`config.mk`:
```
export PLATFORM = ihp-sg13g2
export DESIGN_NAME = instr_sequencer
export DESIGN_NICKNAME = d
export VERILOG_FILES = /design/src/rtl/instr_sequencer.sv
export SDC_FILE = /design/constraint.sdc
export NUM_CORES = 1
export LEC_CHECK = 0
export BUFFER_PORTS_ARGS = -buffer_cell sg13g2_buf_2
export CORE_ASPECT_RATIO = 0.7
export CORE_MARGIN = 24
export CORE_UTILIZATION = 40
export CTS_BUF_LIST = sg13g2_buf_4
export DETAILED_ROUTE_END_ITERATION = 10
export GPL_TIMING_DRIVEN = 0
export HOLD_SLACK_MARGIN = 0.03
export RECOVER_POWER = 50
export SYNTH_ARGS = -nofsm -noshare
export SYNTH_HDL_FRONTEND = slang
export SYNTH_SLANG_ARGS = --single-unit
```
`constraint.sdc`:
```
create_clock -name clk -period 1.8 [get_ports clk]
set_input_delay 0.18 -clock clk [delete_from_list [all_inputs] [get_ports clk]]
set_output_delay 0.18 -clock clk [all_outputs]
set_load 0.005 [all_outputs]
```
`src/rtl/instr_sequencer.sv`:
```
// -----------------------------------------------------------------------------
// instr_sequencer
//
// Program sequencer for the 2-bit processor core. A host loads a small program
// of 2-bit instructions, then requests a run. Each instruction is stepped in
// two cycles: ISSUE drives the instruction and pulses the core clock enable,
// and WAIT samples the core state that results. A run ends after len steps,
// on an abort, or early when the core state matches halt_state (if enabled).
//
// Ports
//   clk          system clock, rising edge (shared with the core)
//   reset        asynchronous active-low reset (same net resets the core)
//   wr_en        program write strobe, honoured only in IDLE
//   wr_addr      program slot to write
//   wr_data      instruction {i1,i0} to store
//   len          instructions to run; values above DEPTH clamp to DEPTH
//   start        run request, honoured only in IDLE
//   abort        stop the current run
//   halt_en      enable early stop on a core state match
//   halt_state   core state {c1,c0} that triggers the early stop
//   core_c       core state {c1,c0}
//   core_i       instruction {i1,i0} to the core (00 outside ISSUE)
//   core_clk_en  core clock enable, one-cycle pulses in ISSUE
//   busy         high in ISSUE and WAIT
//   done         one-cycle pulse at the end of a run
//   halted       set when a run ends on a halt match
//   steps        instructions completed in the current or last run
//   last_state   core_c captured after the most recent step
//   dbg_state    current FSM state (IDLE=0, ISSUE=1, WAIT=2, DONE=3)
//
// Handshake: start is a level sampled on the rising edge only while the FSM is
// in IDLE; every accepted start produces exactly one done pulse unless reset
// intervenes. There is no backpressure: start and wr_en seen outside IDLE are
// dropped, so the host must wait for done (or busy low) before reusing them.
// -----------------------------------------------------------------------------
module instr_sequencer #(
  parameter int PW = 3
) (
  input  logic          clk,
  input  logic          reset,
  input  logic          wr_en,
  input  logic [PW-1:0] wr_addr,
  input  logic [1:0]    wr_data,
  input  logic [PW:0]   len,
  input  logic          start,
  input  logic          abort,
  input  logic          halt_en,
  input  logic [1:0]    halt_state,
  input  logic [1:0]    core_c,
  output logic [1:0]    core_i,
  output logic          core_clk_en,
  output logic          busy,
  output logic          done,
  output logic          halted,
  output logic [PW:0]   steps,
  output logic [1:0]    last_state,
  output logic [1:0]    dbg_state
);

  localparam int          DEPTH   = 1 << PW;
  localparam logic [PW:0] DEPTH_L = (PW + 1)'(DEPTH);
  localparam logic [PW:0] ONE_S   = (PW + 1)'(1);
  localparam logic [PW-1:0] ONE_PC = PW'(1);

  typedef enum logic [1:0] {
    S_IDLE  = 2'd0,
    S_ISSUE = 2'd1,
    S_WAIT  = 2'd2,
    S_DONE  = 2'd3
  } state_t;

  state_t        state_q;
  logic [PW-1:0] pc_q;
  logic [PW:0]   len_q;
  logic [PW:0]   steps_q;
  logic [1:0]    last_q;
  logic          halted_q;
  logic [1:0]    mem_q [DEPTH];

  logic [PW:0]   len_eff;
  logic [PW:0]   steps_d;
  logic          halt_hit;

  // len is one bit wider than the program address so DEPTH itself is
  // expressible; anything larger would run past the end of the program.
  assign len_eff  = (len > DEPTH_L) ? DEPTH_L : len;
  assign steps_d  = steps_q + ONE_S;
  assign halt_hit = halt_en && (core_c == halt_state);

  always_ff @(posedge clk or negedge reset) begin
    if (!reset) begin
      state_q  <= S_IDLE;
      pc_q     <= '0;
      len_q    <= '0;
      steps_q  <= '0;
      last_q   <= 2'b00;
      halted_q <= 1'b0;
      for (int i = 0; i < DEPTH; i++) begin
        mem_q[i] <= 2'b00;
      end
    end else begin
      case (state_q)
        S_IDLE: begin
          if (wr_en) begin
            mem_q[wr_addr] <= wr_data;
          end
          if (start) begin
            // A zero-length run reports done without touching the
            // results of the previous run.
            if (len_eff == '0) begin
              state_q <= S_DONE;
            end else begin
              pc_q     <= '0;
              steps_q  <= '0;
              halted_q <= 1'b0;
              len_q    <= len_eff;
              state_q  <= S_ISSUE;
            end
          end
        end
        S_ISSUE: begin
          // An aborted issue never pulsed the core, so no step is counted.
          state_q <= abort ? S_DONE : S_WAIT;
        end
        S_WAIT: begin
          last_q  <= core_c;
          steps_q <= steps_d;
          pc_q    <= pc_q + ONE_PC;
          // Halt is checked first so a match on the final step still
          // reports halted.
          if (halt_hit) begin
            halted_q <= 1'b1;
            state_q  <= S_DONE;
          end else if ((steps_d == len_q) || abort) begin
            state_q <= S_DONE;
          end else begin
            state_q <= S_ISSUE;
          end
        end
        S_DONE: begin
          state_q <= S_IDLE;
        end
        default: begin
          state_q <= S_IDLE;
        end
      endcase
    end
  end

  // Outputs decode the registered state. core_clk_en is combinational with
  // abort so an abort in ISSUE suppresses that cycle's pulse, and it is
  // gated by reset so a mid-run reset removes the pulse immediately.
  assign core_i      = (state_q == S_ISSUE) ? mem_q[pc_q] : 2'b00;
  assign core_clk_en = (state_q == S_ISSUE) && !abort && reset;
  assign busy        = (state_q == S_ISSUE) || (state_q == S_WAIT);
  assign done        = (state_q == S_DONE);
  assign halted      = halted_q;
  assign steps       = steps_q;
  assign last_state  = last_q;
  assign dbg_state   = state_q;

endmodule
```
`ihp-sg13g2_excerpts/config.mk`:
```
# Excerpt of ihp-sg13g2/config.mk
# A value set with ?= is a default, which the design's own settings replace.
export DONT_USE_CELLS += \
sg13g2_lgcp_1 \
sg13g2_sighold \
sg13g2_slgcp_1 \
sg13g2_dfrbp_2
export MIN_ROUTING_LAYER    ?= Metal2
export MAX_ROUTING_LAYER    ?= Metal5
```
`ihp-sg13g2_excerpts/tech.lef`:
```
# Excerpt of ihp-sg13g2/lef/sg13g2_tech.lef
LAYER Metal1
  TYPE ROUTING ;
  DIRECTION HORIZONTAL ;
  PITCH 0.42 ;
  WIDTH 0.16 ;
END Metal1
LAYER Metal2
  TYPE ROUTING ;
  DIRECTION VERTICAL ;
  PITCH 0.48 ;
  WIDTH 0.20 ;
END Metal2
LAYER Metal3
  TYPE ROUTING ;
  DIRECTION HORIZONTAL ;
  PITCH 0.42 ;
  WIDTH 0.20 ;
END Metal3
LAYER Metal4
  TYPE ROUTING ;
  DIRECTION VERTICAL ;
  PITCH 0.48 ;
  WIDTH 0.20 ;
END Metal4
LAYER Metal5
  TYPE ROUTING ;
  DIRECTION HORIZONTAL ;
  PITCH 0.42 ;
  WIDTH 0.20 ;
END Metal5
# Excerpt of ihp-sg13g2/lef/sg13g2_stdcell.lef
SITE CoreSite
  CLASS CORE ;
  SIZE 0.48 BY 3.78 ;
END CoreSite
```
`ihp-sg13g2_excerpts/setRC.tcl`:
```
# Excerpt of ihp-sg13g2/setRC.tcl
# kohm/um and pF/um, for estimates until the routed wires are extracted.
set_layer_rc -layer Metal2 -resistance 2.53519E-03 -capacitance 1.69121E-04
set_layer_rc -layer Metal3 -resistance 1.54329E-03 -capacitance 1.82832E-04
set_layer_rc -layer Metal4 -resistance 6.31424E-04 -capacitance 1.66454E-04
set_layer_rc -layer Metal5 -resistance 6.84051E-04 -capacitance 8.57431E-05
set_wire_rc -signal -resistance 2.07259E-03 -capacitance 1.73072E-04
set_wire_rc -clock -resistance 2.48603E-03 -capacitance 1.44812E-04
```
`ihp-sg13g2_excerpts/cells.lib`:
```
/* Excerpt of the cell library that the flow read, with its values unchanged. Cells: for some kinds
   of gate, the type with the most total area after synthesis of run 1. Some cells of the worst
   setup path after synthesis of run 1 are included. Some of that path's arcs have their delay
   table, with only the index points near the path's slews and loads. Of an arc's conditions, only
   those that set its delay on the path are kept. The other tables are samples, cut to their first
   index points. Other cells, attributes and tables are omitted. */
/* ihp-sg13g2/lib/sg13g2_stdcell_typ_1p20V_25C.lib */
library (sg13g2_stdcell_typ_1p20V_25C) {
  delay_model : table_lookup;
  capacitive_load_unit (1,pf);
  leakage_power_unit : "1pW";
  time_unit : "1ns";
  voltage_unit : "1V";
  nom_temperature : 25;
  nom_voltage : 1.2;
  operating_conditions (sg13g2_stdcell_typ_1p20V_25C) {
    process : 1;
    temperature : 25;
    voltage : 1.2;
  }
  lu_table_template (TIMING_DELAY_7x7ds1) {
    variable_1 : input_net_transition;
    variable_2 : total_output_net_capacitance;
  }
  power_lut_template (passive_POWER_7x1ds1) {
    variable_1 : input_transition_time;
  }
  cell (sg13g2_and3_1) {
    area : 12.7008;
    pin (X) {
      direction : "output";
      function : "(A*B*C)";
      timing () {
        related_pin : "C";
        timing_sense : positive_unate;
        timing_type : combinational;
        cell_rise (TIMING_DELAY_7x7ds1) {
          index_1 ("0.0186, 0.0966, 0.174");
          index_2 ("0.001, 0.0234, 0.039");
          values ( \
            "0.102966, 0.178324, 0.22243", \
            "0.132, 0.208011, 0.252019", \
            "0.152779, 0.230248, 0.274508" \
          );
        }
      }
    }
    pin (A) {
      direction : "input";
      capacitance : 0.00253572;
    }
    pin (B) {
      direction : "input";
      capacitance : 0.00251441;
    }
    pin (C) {
      direction : "input";
      capacitance : 0.00252248;
    }
  }
  cell (sg13g2_buf_8) {
    area : 23.5872;
    pin (X) {
      direction : "output";
      function : "A";
      timing () {
        related_pin : "A";
        timing_sense : positive_unate;
        timing_type : combinational;
        cell_fall (TIMING_DELAY_7x7ds1) {
          index_1 ("0.0186, 0.0966");
          index_2 ("0.001, 0.1872");
          values ( \
            "0.0630408, 0.128584", \
            "0.100198, 0.166951" \
          );
        }
      }
    }
    pin (A) {
      direction : "input";
      capacitance : 0.00856578;
    }
  }
  cell (sg13g2_dfrbpq_1) {
    area : 48.9888;
    cell_leakage_power : 510.516;
    pin (Q) {
      direction : "output";
      function : "IQ";
    }
    pin (CLK) {
      direction : "input";
      capacitance : 0.00276968;
      internal_power () {
        rise_power (passive_POWER_7x1ds1) {
          index_1 ("0.0186, 0.0966");
          values ( \
            "0.0110468, 0.0106605" \
          );
        }
      }
    }
    pin (D) {
      direction : "input";
      capacitance : 0.00141962;
    }
    pin (RESET_B) {
      direction : "input";
      capacitance : 0.00508666;
    }
    ff (IQ,IQN) {
      clear : "RESET_B'";
      clocked_on : "CLK";
      next_state : "D";
    }
  }
  cell (sg13g2_mux2_1) {
    area : 18.144;
    cell_leakage_power : 246.339;
    pin (X) {
      direction : "output";
      function : "(!S*A0)+(S*A1)";
      timing () {
        related_pin : "S";
        timing_sense : negative_unate;
        timing_type : combinational;
        when : "(A0 * !A1)";
        cell_fall (TIMING_DELAY_7x7ds1) {
          index_1 ("0.0186, 0.0966");
          index_2 ("0.001, 0.0234");
          values ( \
            "0.138607, 0.204684", \
            "0.171992, 0.237997" \
          );
        }
      }
    }
    pin (A0) {
      direction : "input";
      capacitance : 0.00278055;
    }
    pin (A1) {
      direction : "input";
      capacitance : 0.00288461;
    }
    pin (S) {
      direction : "input";
      capacitance : 0.00505031;
    }
  }
  cell (sg13g2_nor2_2) {
    area : 10.8864;
    pin (Y) {
      direction : "output";
      function : "!(A+B)";
      timing () {
        related_pin : "B";
        timing_sense : negative_unate;
        timing_type : combinational;
        cell_rise (TIMING_DELAY_7x7ds1) {
          index_1 ("0.0186, 0.0966, 0.174");
          index_2 ("0.001, 0.0234, 0.039");
          values ( \
            "0.0310609, 0.0993172, 0.144975", \
            "0.0515849, 0.133242, 0.179925", \
            "0.062146, 0.161613, 0.212425" \
          );
        }
      }
    }
    pin (A) {
      direction : "input";
      capacitance : 0.00580332;
    }
    pin (B) {
      direction : "input";
      capacitance : 0.00560432;
    }
  }
  cell (sg13g2_o21ai_1) {
    area : 9.072;
    cell_leakage_power : 126.64;
    pin (Y) {
      direction : "output";
      function : "!((A1+A2)*B1)";
    }
    pin (A1) {
      direction : "input";
      capacitance : 0.00337155;
    }
    pin (A2) {
      direction : "input";
      capacitance : 0.0033406;
    }
    pin (B1) {
      direction : "input";
      capacitance : 0.00320963;
    }
  }
}
```
## The excerpt's cells in the synthesized netlist of run 1

Cells by type:

| library cell | number | area of all instances (um^2) |
|---|---|---|
| dfrbpq_1 | 32 | 1,567.6 |
| mux2_1 | 22 | 399.2 |
| o21ai_1 | 11 | 99.8 |
| nor2_2 | 3 | 32.7 |
| buf_8 | 1 | 23.6 |
| and3_1 | 1 | 12.7 |
| types not in the excerpt (25) | 77 | 849.1 |
| all cells | 147 | 2,984.6 |

## Slew, load and delay along the worst setup path after synthesis of run 1

OpenSTA, ideal clock, no wires.

| start of the path | value |
|---|---|
| path type | reg2reg |
| launch clock arrival | 0.0000 ns |

Arc by arc:

| library cell | pins | edge in and out | input slew (ns) | fanout | load capacitance (pF) | cell delay (ns) |
|---|---|---|---|---|---|---|
| dfrbpq_1 | CLK->Q | rise->fall | 0.0000 | 2 | 0.0134 | 0.1757 |
| buf_8 | A->X | fall->fall | 0.0501 | 9 | 0.0275 | 0.0875 |
| nor2_2 | B->Y | fall->rise | 0.0269 | 3 | 0.0122 | 0.0681 |
| nand2_2 | B->Y | rise->fall | 0.0758 | 1 | 0.0055 | 0.0616 |
| nor2_2 | B->Y | fall->rise | 0.0346 | 4 | 0.0115 | 0.0687 |
| and3_1 | C->X | rise->rise | 0.0674 | 2 | 0.0102 | 0.1522 |
| mux2_1 | S->X | rise->fall | 0.0596 | 1 | 0.0014 | 0.1574 |

| at the end point | value |
|---|---|
| arrival time | 0.7713 ns |
| required time | 1.6784 ns |
| path slack | 0.9071 ns |

==> results of run 1 <==
[state kept, by name (all words and copies together) (netlist names)]
signal      cells
steps           4
mem_q          16
len_q           4
pc_q            3
dbg_state       2
last_state      2
halted          1
[worst paths after layout]
| check | to | from | slack (ns) |
|---|---|---|---|
| worst min-delay path | dbg_state[0] | abort | 0.16 |
| worst min register to register | steps[3] | steps[3] | 0.31 |
| worst max-delay path | busy | dbg_state[0] | 0.44 |
| min in group asynchronous | mem_q[6] | reset | 0.30 |
| worst max register to register | pc_q[1] | dbg_state[0] | 0.54 |
| max in group asynchronous | dbg_state[1] | reset | 0.95 |
[cell families after synthesis]
| family | Yosys count | synth area share |
|---|---|---|
| and+or+nand+nor | 52 | 0.162 |
| DFF | 32 | 0.525 |
| muxes | 26 | 0.185 |
| AOI/OAI and AO/OA | 21 | 0.0705 |
| buffers and inverters | 11 | 0.0328 |
| xor gates and xnor gates | 5 | 0.0243 |
[power breakdown]
| group | internal [mW] | switching (mW) |
|---|---|---|
| logic | 0.405 | 0.317 |
| registers | 1.35 | 0.122 |
| clock network | 0.182 | 0.159 |
[through the flow]
| step | utilization | cell area, um^2 | instances |
|---|---|---|---|
| 3_5_place_dp | 0.477 | 3350 | 189 |
| 4_1_cts | 0.495 | 3480 | 198 |
| 3_3_place_gp | 0.466 | 3270 | 179 |
| 5_1_grt | 0.493 | 3460 | 198 |
| 2_1_floorplan | - | 2980 | 147 |
| 6_report | 0.493 | 3460 | 198 |
[metal layers]
metal,share of wire,global-route usage,vias to the layer above,wire [um]
Metal1,-,-,653,-
Metal2,0.56,0.118,559,3230
Metal3,0.43,0.0689,10,2480
Metal4,0.0070,0,0,40
Metal5,0,0,-,0
[synth_stat cells (2+ instances only)]
library cell | n | area, um^2
nor2b_1 | 6 | 54.4
nand3_1 | 7 | 63.5
dfrbpq_1 | 32 | 1570
nand2b_1 | 6 | 54.4
mux4_1 | 4 | 152
nor3_1 | 2 | 18.1
a22oi_1 | 2 | 21.7
xnor2_1 | 3 | 43.5
nand2_1 | 11 | 79.8
buf_2 | 2 | 18.1
mux2_1 | 22 | 399
nor2_2 | 3 | 32.7
a21oi_1 | 4 | 36.3
inv_1 | 5 | 27.2
a21o_1 | 3 | 38.1
nor2_1 | 5 | 36.3
and2_1 | 3 | 27.2
xor2_1 | 2 | 29.0
nand3b_1 | 3 | 38.1
o21ai_1 | 11 | 99.8
[layout by cell type, fill, tap and decap left out, types with 3 or more instances in the layout]
| master | count |
|---|---|
| a21o_1 | 3 |
| a21oi_1 | 4 |
| and2_1 | 3 |
| buf_1 | 19 |
| buf_2 | 26 |
| buf_4 | 10 |
| dfrbpq_1 | 32 |
| inv_1 | 5 |
| mux2_1 | 22 |
| mux4_1 | 4 |
| nand2_1 | 11 |
| nand2b_1 | 6 |
| nand3_1 | 7 |
| nand3b_1 | 3 |
| nor2_1 | 6 |
| nor2b_1 | 6 |
| o21ai_1 | 11 |
| xnor2_1 | 3 |
[layout make-up]
| class | count | area (um^2) | area share |
|---|---|---|---|
| multi-input cells | 104 | 1320 | 0.380 |
| repair buffers | 42 | 348 | 0.101 |
| flip-flops and latches | 32 | 1570 | 0.453 |
| inverters | 6 | 34.5 | 0.00996 |
| clock buffers | 9 | 131 | 0.0378 |
| plain buffers | 5 | 63.5 | 0.0184 |
[worst max-delay path, stage by stage, from the launching register on]
cell and delay, ns:
dfrbpq_1 0.20, buf_8 0.08, buf_1 0.14, nand2b_1 0.10, buf_2 0.09, buf_1 0.17, nand2_1 0.09, buf_2 0.09
==> results by stage, run 1 <==
Outcome:
- The flow ran to the end, and the final reports show no timing, DRC or antenna violations.

Floorplan:
- The initial standard-cell utilization of the core is 0.425.
- The well-tap cell count is 0.
- The die area is 18200 um^2.
- After floorplanning, the core was divided into 18 placement rows.
- The horizontal die dimension is 151 um.
- The number of primary I/O pins is 33.
- From bottom edge to top edge, the die measures 120 um.
- The core footprint is 7020 um^2.

Timing:
- The clock arrives with 0.00282 ns of skew.
- The worst pin sits at a relative slew slack of 0.909.
- The total of endpoints with negative setup slack in the final report is 0.
- The number of max-slew violations in the final report was 0.
- The period utilization is 0.757.
- At the pin with the least slew margin, the transition time is 0.229 ns.
- Setup repair after global routing left no endpoint under its margin.
- For the final routed database, the setup TNS stands at 0 ns.
- The number of max-fanout violations in the final report is 0.
- Hold timing on the final database bottoms out at a slack of 0.165 ns.
- The number of hold-slack violations in the final timing report came to 0.
- Across all setup checks in the final design, the least slack found is 0.437 ns.
- The fmax is 734 MHz.
- The post-layout minimum cycle time is 1.36 ns.

Drt:
- The via-per-instance ratio is 6.17.
- The remaining design rule violation count is 0.
- The count of nets left with antenna violations once routing finished came out at 0.
- The number of iterations in the first detailed-routing pass is 4.
- Dividing the detail-routed wire length by the instance count gives 29.0 um.
- After detailed routing, the total wire length is 5750 um.
- The total number of vias is 1222.
- The number of violations reported at the end of detailed-routing iteration 0 is 71.

Placed design:
- The detailed-placement wirelength estimate is 4640 um.
- The quantity of I/O buffers inserted on ports is 32.
- The worst setup timing slack at the placement stage is 0.421 ns.
- Routability-driven placement finished with a final weighted congestion of 0.491.

Power:
- In this run the power density over the cells is 734 nW/um^2.
- VDD sags by at most 4.13 mV.
- Power comes to 2.54 mW.
- For this design the static power due to leakage is 239 nW.

Finish:
- The number of antenna cells inserted is 0.
- The final layout contains 219 nets.
- Counting the fill cells in the layout gives 414.
- The fraction of final layout cells sized beyond drive strength 1 is 0.217.
- Relative to the synthesized area, the layout overhead comes to 15.9%.

Worst hold path:
- Counting instances, the worst hold path has a depth of 3.
- The path category of the worst min-delay check is in -> reg.

Flow run:
- The number of violations of the max-capacitance limit is 0.

Yosys:
- For this run, the number of Yosys warnings is 1.
- The per-instance average area after synthesis is 20.3 um^2.
- The synthesized netlist contains 31 unique library cells.
- The share of the Yosys chip area taken by registers is 0.525.
- The top flip-flop cell by instance count after synthesis is dfrbpq_1.
- The register bit count reported by yosys is 32.
- The post-synthesis instance area is 2980 um^2.
- When the netlist entered floorplanning its net count stood at 166.
- The count of mapped cells out of synthesis is 147.

Clock tree:
- In this run, CTS created clock tree buffers numbering 9.
- Once the clock tree was built, the resizer swapped 0 gates to a different size.
- Buffers added to address setup during post-CTS repair amount to 0.
- The clock slew at the register clock pins of the worst setup and hold paths is 0.04 ns.
- The quantity of hold-fixing buffers added after cts is 0.
- The clock network latency to the later pin of the worst-skew pair is 0.22 ns.
- The H-tree level count is 3.
- The TritonCTS clock tree is built.
- The tree is rooted in a buf_4.
- Counting along the longest clock path gives a buffer depth of 2.
- The clock net in this run drives a total of 32 sinks.

Critical path:
- The worst setup path is launched from a flop.
- The biggest fanout along the worst timing path is 8.
- The critical path class is reg -> out.
- The number of cells on the worst reg-to-reg path is 9.
- The category of the worst setup path capture point is a primary output.
- The worst endpoint data arrival time is 1.18 ns.
- The worst endpoint required time is 1.62 ns.

Global route:
- The first global-routing pass estimated 9010 um of wire.
- The global routing usage summed across all routing layers is 0.0451.
- The number of antenna violations at the first check in global routing is 0.
- For this run the aggregate overflow at the end of global routing stands at 0.
- The largest net degree at the start of global routing is 9.
- The via count of the first global-routing pass is 1368.
Note: power is estimated with default switching activity, not from simulation.
==> inputs of run 2 (changes only) <==
==> constraint.sdc (replaced) <==
create_clock -name clk -period 1.1 [get_ports clk]
set_input_delay 0.11 -clock clk [delete_from_list [all_inputs] [get_ports clk]]
set_output_delay 0.11 -clock clk [all_outputs]
set_load 0.005 [all_outputs]
==> run 2 against run 1 <==
  * First-iteration DRC count is 5.6% higher
  * Via count is 1.7% higher
  * Register-to-register slack worse by 0.50 ns
  * Count of clock-buffer cells in the layout stayed put
  * Sequential power is 65% higher
  * Largest power group unchanged
  * Critical path type unchanged
  * Die area stayed put
  * Utilization is 2.5 points higher
==> results by stage, run 2 (synthesis gave the netlist of run 1 again) <==
Critical path:
- The slowest stage of the critical path is the mux4_1 cell.
- The kind of cell adding the most delay to the critical path is multiplexers.
- The category of the worst setup path capture point is a primary output.
- The critical path class is reg -> out.
- Data on the critical path arrives at its endpoint at 0.96 ns.
- For this run, the slowest stage of the critical path takes 0.20 ns.
- The critical path goes through buf_8 > mux4_1 > nand2b_1 > a21oi_2 > buf_2.
- The biggest fanout along the worst timing path is 5.
- For the worst setup path, the data required time is 0.99 ns.
- The sort of element at the start of the critical path is a flop.
- The number of buffers and inverters on the critical path is 2.

Clock tree:
- The quantity of hold-fixing buffers added after cts is 0.
- The maximum buffer depth of the clock tree is 2.
- The H-tree level count is 3.
- The CTS root buffer is buf_4.
- The clock drives 32 sinks.
- Counting the buffers created by CTS gives 9.
- The clock network latency to the later pin of the worst-skew pair is 0.22 ns.
- TritonCTS built the clock tree.
- The clock slew at the register clock pins of the worst setup and hold paths is 0.04 ns.

Finish:
- The fraction of final layout cells sized beyond drive strength 1 is 0.302.
- The final design area excluding fillers is 3640 um^2.
- The multi-input combinational cells in the finished layout cover a total of 1340 um^2.
- mem_q holds more flip-flops than any other register.
- Fill cells in the final layout number 400.
- In the layout the commonest cells are buf_2 (32), dfrbpq_1 (30), mux2_1 (22).
- The repair_antennas step left the layout with diodes totalling 0.
- The count of non-filler cells in the finished layout is 202.
- The leading cell type in the layout, fill and taps excluded is buf_2.
- The area overhead of the layout relative to synthesis is 21.8%.
- Summing all flip-flop and latch instances after layout gives 1570 um^2.
- The final layout contains 223 nets.
- The flip-flop count of the largest register after layout is 16.

Timing:
- The number of max-slew violations in the final report is 0.
- The slew at the pin closest to its max-slew limit is 0.234 ns.
- The final setup skew is 0.00390 ns.
- For this run, the top clock speed supported by timing is 938 MHz.
- Setup repair after global routing could not meet its margin everywhere.
- Setup violations remaining at the end of the flow were counted as 0.
- Measured against its own limit, the worst slew margin works out to 0.906.
- The number of max-fanout violations in the final report came to 0.
- Of the available clock period, the critical path in the final layout requires 0.969.
- The setup TNS after final layout is 0 ns.
- The number of hold-slack violations in the final timing report is 0.
- The post-layout minimum cycle time is 1.07 ns.

Drt:
- The first detailed-routing pass ran for 4 iterations.
- The detailed-routing wirelength on Metal2 is 3330 um.
- The average wire length per cell after detail routing is 29.2 um.
- In the routed design, unresolved DRC markers number 0.
- In the routed layout, each cell is associated on average with a via count of 6.15.
- The Metal3 wirelength from detailed routing is 2520 um.
- The detailed-route wire length is 5900 um.
- Across all layers, the routed design uses 1243 vias.
- The count of nets left with antenna violations once routing finished came out at 0.
- Wire segments on Metal4 add up to 50 um in the final route.
- In this run, the number of DRC markers left after iteration 0 of detailed routing was 75.

Floorplan:
- The overall die height is 120 um.
- The number of primary I/O pins is 33.
- The cell row count is 18.
- The flow inserted 0 tap cells.
- The die area is 18200 um^2.
- The horizontal die dimension is 151 um.
- For this configuration, the core starts out at a cell density of 0.425.
- The core footprint is 7020 um^2.

Placed design:
- The wire-length estimate of the detail-placed layout is 4640 um.
- Port buffering added 32 buffers.
- The number of placed instances, taps included, is 189.
- The area after detailed placement is 3350 um^2.
- The placer congestion estimate is 0.491.

Global route:
- The global-route wire length before repair is 9000 um.
- The largest net degree at the start of global routing is 9.
- Summed over all layers, the global routing overflow is 0.
- The number of antenna violations at the first check in global routing is 0.
- The global routing usage summed across all routing layers is 0.0451.
- The via count of the first global-routing pass is 1366.

Worst hold path:
- The tightest min-delay check is of the in -> reg type.

Flow run:
- Across the run, the number of max-cap violations was 0.

Power:
- The worst-case IR drop observed on VDD is 7.31 mV.
- The analysis attributes to cell leakage a power of 233 nW.
- In this run the power density over the cells is 1210 nW/um^2.

Outcome:
- The run finished with clean final reports.
-- run 2: cell count changes in the layout (fill, tap and decap cells not counted), sizes merged --
| cell | previous run | this run |
|---|---|---|
| buf | 56 | 60 |
-- run 2: final cells by class --
class / count / share of cell area
flip-flops and latches: 32 / 0.432
multi-input cells: 104 / 0.368
repair buffers: 48 / 0.139
clock buffers: 9 / 0.0359
plain buffers: 3 / 0.0155
inverters: 6 / 0.00948
-- run 2: worst paths after layout --
| kind | cells after the start | startpoint | endpoint | slack [ns] |
|---|---|---|---|---|
| max | 5 | pc_q[2] | core_i[0] | 0.03 |
| min | 3 | abort | dbg_state[0] | 0.1 |
| max reg2reg | 9 | dbg_state[1] | steps[1] | 0.04 |
| min reg2reg | 2 | steps[3] | steps[3] | 0.32 |
| max in group asynchronous | 3 | reset | last_state[1] | 0.58 |
| min in group asynchronous | 1 | reset | mem_q[9] | 0.17 |
-- run 2: stage by stage --
stage	worst slack (ns)	utilization	hold slack, ns	total power [mW]
final	0.0343	0.518	0.0966	4.42
after floorplan	0.207	-	0.207	3.19
after detailed placement	-0.181	0.477	0.301	3.66
after CTS	0.0103	0.506	0.0850	4.34
after global placement	0.0929	0.466	0.301	3.55
after global routing	-0.0356	0.518	0.0747	4.66
-- run 2: per-layer routing --
| layer | track usage | part of all wire |
|---|---|---|
| Metal5 | 0 | 0 |
| Metal4 | 0 | 0.0085 |
| Metal3 | 0.0687 | 0.43 |
| Metal2 | 0.119 | 0.56 |
-- run 2: worst reg2reg max path, stage by stage, from the launching register on --
cell,delay (ns)
dfrbpq_1,0.23
buf_8,0.11
nand2b_1,0.05
buf_2,0.09
buf_8,0.08
and2_1,0.08
buf_8,0.08
buf_1,0.07
o21ai_1,0.10
nand2_1,0.07
-- run 2: where the power goes --
group / switching (mW) / total [mW] / internal [mW]
combinational: 0.557 / 1.41 / 0.854
clock: 0.263 / 0.561 / 0.298
sequential: 0.223 / 2.44 / 2.22
total: 1.04 / 4.42 / 3.37
-- run 2: timing repair --
item	in CTS	in global routing
setup endpoints to repair	23	16
setup buffers	0	7
gates resized for setup	16	9
pin swaps	0	4
==> inputs of run 3 (changes only) <==
--- a/config.mk
+++ b/config.mk
@@ -9,7 +9,7 @@
 export CORE_ASPECT_RATIO = 0.7
 export CORE_MARGIN = 24
 export CORE_UTILIZATION = 40
-export CTS_BUF_LIST = sg13g2_buf_4
+export CTS_BUF_LIST = sg13g2_buf_16
 export DETAILED_ROUTE_END_ITERATION = 10
 export GPL_TIMING_DRIVEN = 0
 export HOLD_SLACK_MARGIN = 0.03
==> run 3 against run 2 <==
  * Non-clock buffer count grew 1
  * Worst hold slack gained 0.061 ns
  * Combinational power is essentially flat
  * Fmax grew 3.7%
  * Critical path type is now reg -> reg
  * Die area is the same
  * Power grew 23%
  * Via count shrank 0.16%
  * Routed wire length grew 0.41%
  * Cell area grew 7.2%
  * Global-route usage grew 0.12 points
  * Clock power grew to 2.8 times the previous value
==> results by stage, run 3 (synthesis gave the netlist of run 1 again) <==
Outcome:
- The flow ran to the end, and the final reports show no timing, DRC or antenna violations.

Critical path:
- The worst endpoint required time is 1.14 ns.
- The critical path in this run is classified as reg -> reg.
- The worst setup path is captured at a flop.
- The worst endpoint data arrival time is 1.07 ns.
- STA classifies the critical path startpoint as a flop.
- The internal reg-to-reg setup slack is 0.07 ns.
- The biggest fanout along the worst timing path is 8.

Clock tree:
- The maximum buffer depth of the clock tree is 2.
- Clock-pin slew was measured on the worst setup and hold paths at 0.02 ns.
- The tree is rooted in a buf_16.
- TritonCTS built the clock tree.
- The H-tree generated during clock tree synthesis spans 3 levels.
- The TritonCTS sink count is 32.
- The quantity of hold-fixing buffers added after cts is 0.
- The clock reaches the later pin of the worst-skew pair after 0.16 ns.
- The number of CTS-inserted buffers is 9.

Finish:
- The footprint of the flip-flops and latches is 1570 um^2.
- The library cell used most frequently in the layout, excluding fill and tap cells, is dfrbpq_1.
- At the end of the flow, the number of nets in the layout was 224.
- Ranked by flip-flop count, first place goes to mem_q.
- The fill cell total of the finished layout is 370.
- The register with the most flip-flops in the layout has 16 of them.
- Compared with the post-synthesis result, the final layout area differs by 30.6%.
- The area taken by multi-input logic gates is 1340 um^2.
- The fraction of final layout cells sized beyond drive strength 1 is 0.276.
- After routing the design area is 3900 um^2.
- In the layout the commonest cells are dfrbpq_1 (31), buf_2 (29), mux2_1 (22), buf_1 (16).
- The number of antenna diodes in the final layout is 0.

Placed design:
- The detailed-placement wirelength estimate is 4640 um.
- The worst setup timing slack at the placement stage is -0.181 ns.
- The placed instances occupy a cell area of 3350 um^2.
- The quantity of I/O buffers inserted on ports is 32.
- The placer congestion estimate is 0.491.

Floorplan:
- The well-tap cell count is 0.
- The horizontal die dimension is 151 um.
- The initial utilization of the core area, before any placement, comes to 0.425.
- In this run the vertical extent of the chip is 120 um.
- The initialized floorplan defines 18 standard-cell rows.
- The number of primary I/O pins is 33.
- The core footprint is 7020 um^2.
- The die covers 18200 um^2.

Power:
- In this run the power density over the cells is 1390 nW/um^2.
- The post-layout total power is 5.43 mW.
- The peak ir drop on the vdd network is 8.26 mV.
- The standby leakage power is 228 nW.

Timing:
- In the finished design, the share of the clock period the worst path needs comes to 0.934.
- The worst slew margin relative to its limit is 0.908.
- The total of endpoints with negative setup slack in the final report is 0.
- The worst setup slack after layout is 0.0725 ns.
- The number of hold-slack violations in the final timing report is 0.
- Setup repair after global routing left no endpoint under its margin.
- The fmax is 973 MHz.
- For the pin with the worst max-slew slack, the measured transition is 0.231 ns.
- The smallest clock period supported by the final layout is computed as 1.03 ns.
- The hold slack is 0.158 ns.
- The final setup skew is 0.00116 ns.
- The number of max-fanout violations in the final report was 0.
- The number of max-slew violations in the final report came to 0.

Drt:
- The number of iterations in the first detailed-routing pass is 4.
- The detailed router placed 1241 vias in this run.
- The routed design uses 2510 um of Metal3 wire.
- The highest metal layer with signal wires is Metal4.
- The number of antenna-violating nets in the routed design is 0.
- The remaining design rule violation count is 0.
- Summed over all nets, wire length on Metal4 after detailed routing comes to 38 um.
- The number of violations reported at the end of detailed-routing iteration 0 is 76.
- The average wire length per cell after detail routing is 29.2 um.
- After detailed routing, the wire length on Metal2 is 3380 um.
- The detailed-route wire length is 5920 um.
- The via-per-instance ratio is 6.11.

Global route:
- The via count of the first global-routing pass is 1375.
- The total overflow left after global routing is 0.
- The global-route wire length before repair is 9110 um.
- The global routing usage summed across all routing layers is 0.0463.
- The number of antenna violations at the first check in global routing was 0.
- The largest net degree at the start of global routing is 9.

Flow run:
- The number of violations of the max-capacitance limit is 0.

Worst hold path:
- The worst hold path belongs to the class in -> reg.
[run 3: changes by cell type in the layout (fill, tap and decap cells not counted), sizes merged]
cell and change:
buf +1
[run 3: power by group]
group | switching (mW) | internal [mW]
clock network | 0.408 | 1.18
logic | 0.569 | 0.839
registers | 0.206 | 2.23
[run 3: worst paths after layout]
kind                         startpoint             to  cells past startpoint
max reg2reg                dbg_state[0]       len_q[3]                      6
min in group asynchronous         reset       mem_q[6]                      1
max                        dbg_state[0]       len_q[3]                      6
min                           core_c[1]  last_state[1]                      2
min reg2reg                    steps[3]       steps[3]                      2
max in group asynchronous         reset   dbg_state[1]                      3
[run 3: worst max-delay path: stages (launching register included)]
cell	delay [ns]
dfrbpq_2	0.18
buf_8	0.08
buf_16	0.07
or3_2	0.20
buf_1	0.09
nor2_2	0.11
mux2_1	0.18
[run 3: cell type report]
class,count,share of cell area
clock buffer,9,0.105
multi-input combinational,104,0.343
buffer,4,0.0177
sequential,32,0.403
inverter,6,0.00885
timing repair buffer,48,0.123
[run 3: repair_timing]
item,4_1_cts,5_1_grt
setup buffers,0,7
gates resized for setup,8,13
setup endpoints to repair,20,25
pin swaps,0,8
[run 3: metal layers]
layer,up-vias,track usage
Metal1,667,-
Metal2,568,0.124
Metal3,6,0.0689
Metal4,0,0
Metal5,-,0
[run 3: stage by stage]
step           utilization  TNS, ns  std cells
3_5_place_dp         0.477    -1.47        189
2_1_floorplan            -        0        147
3_3_place_gp         0.466        0        179
5_1_grt              0.555        0        203
6_report             0.555        0        203
4_1_cts              0.539        0        198
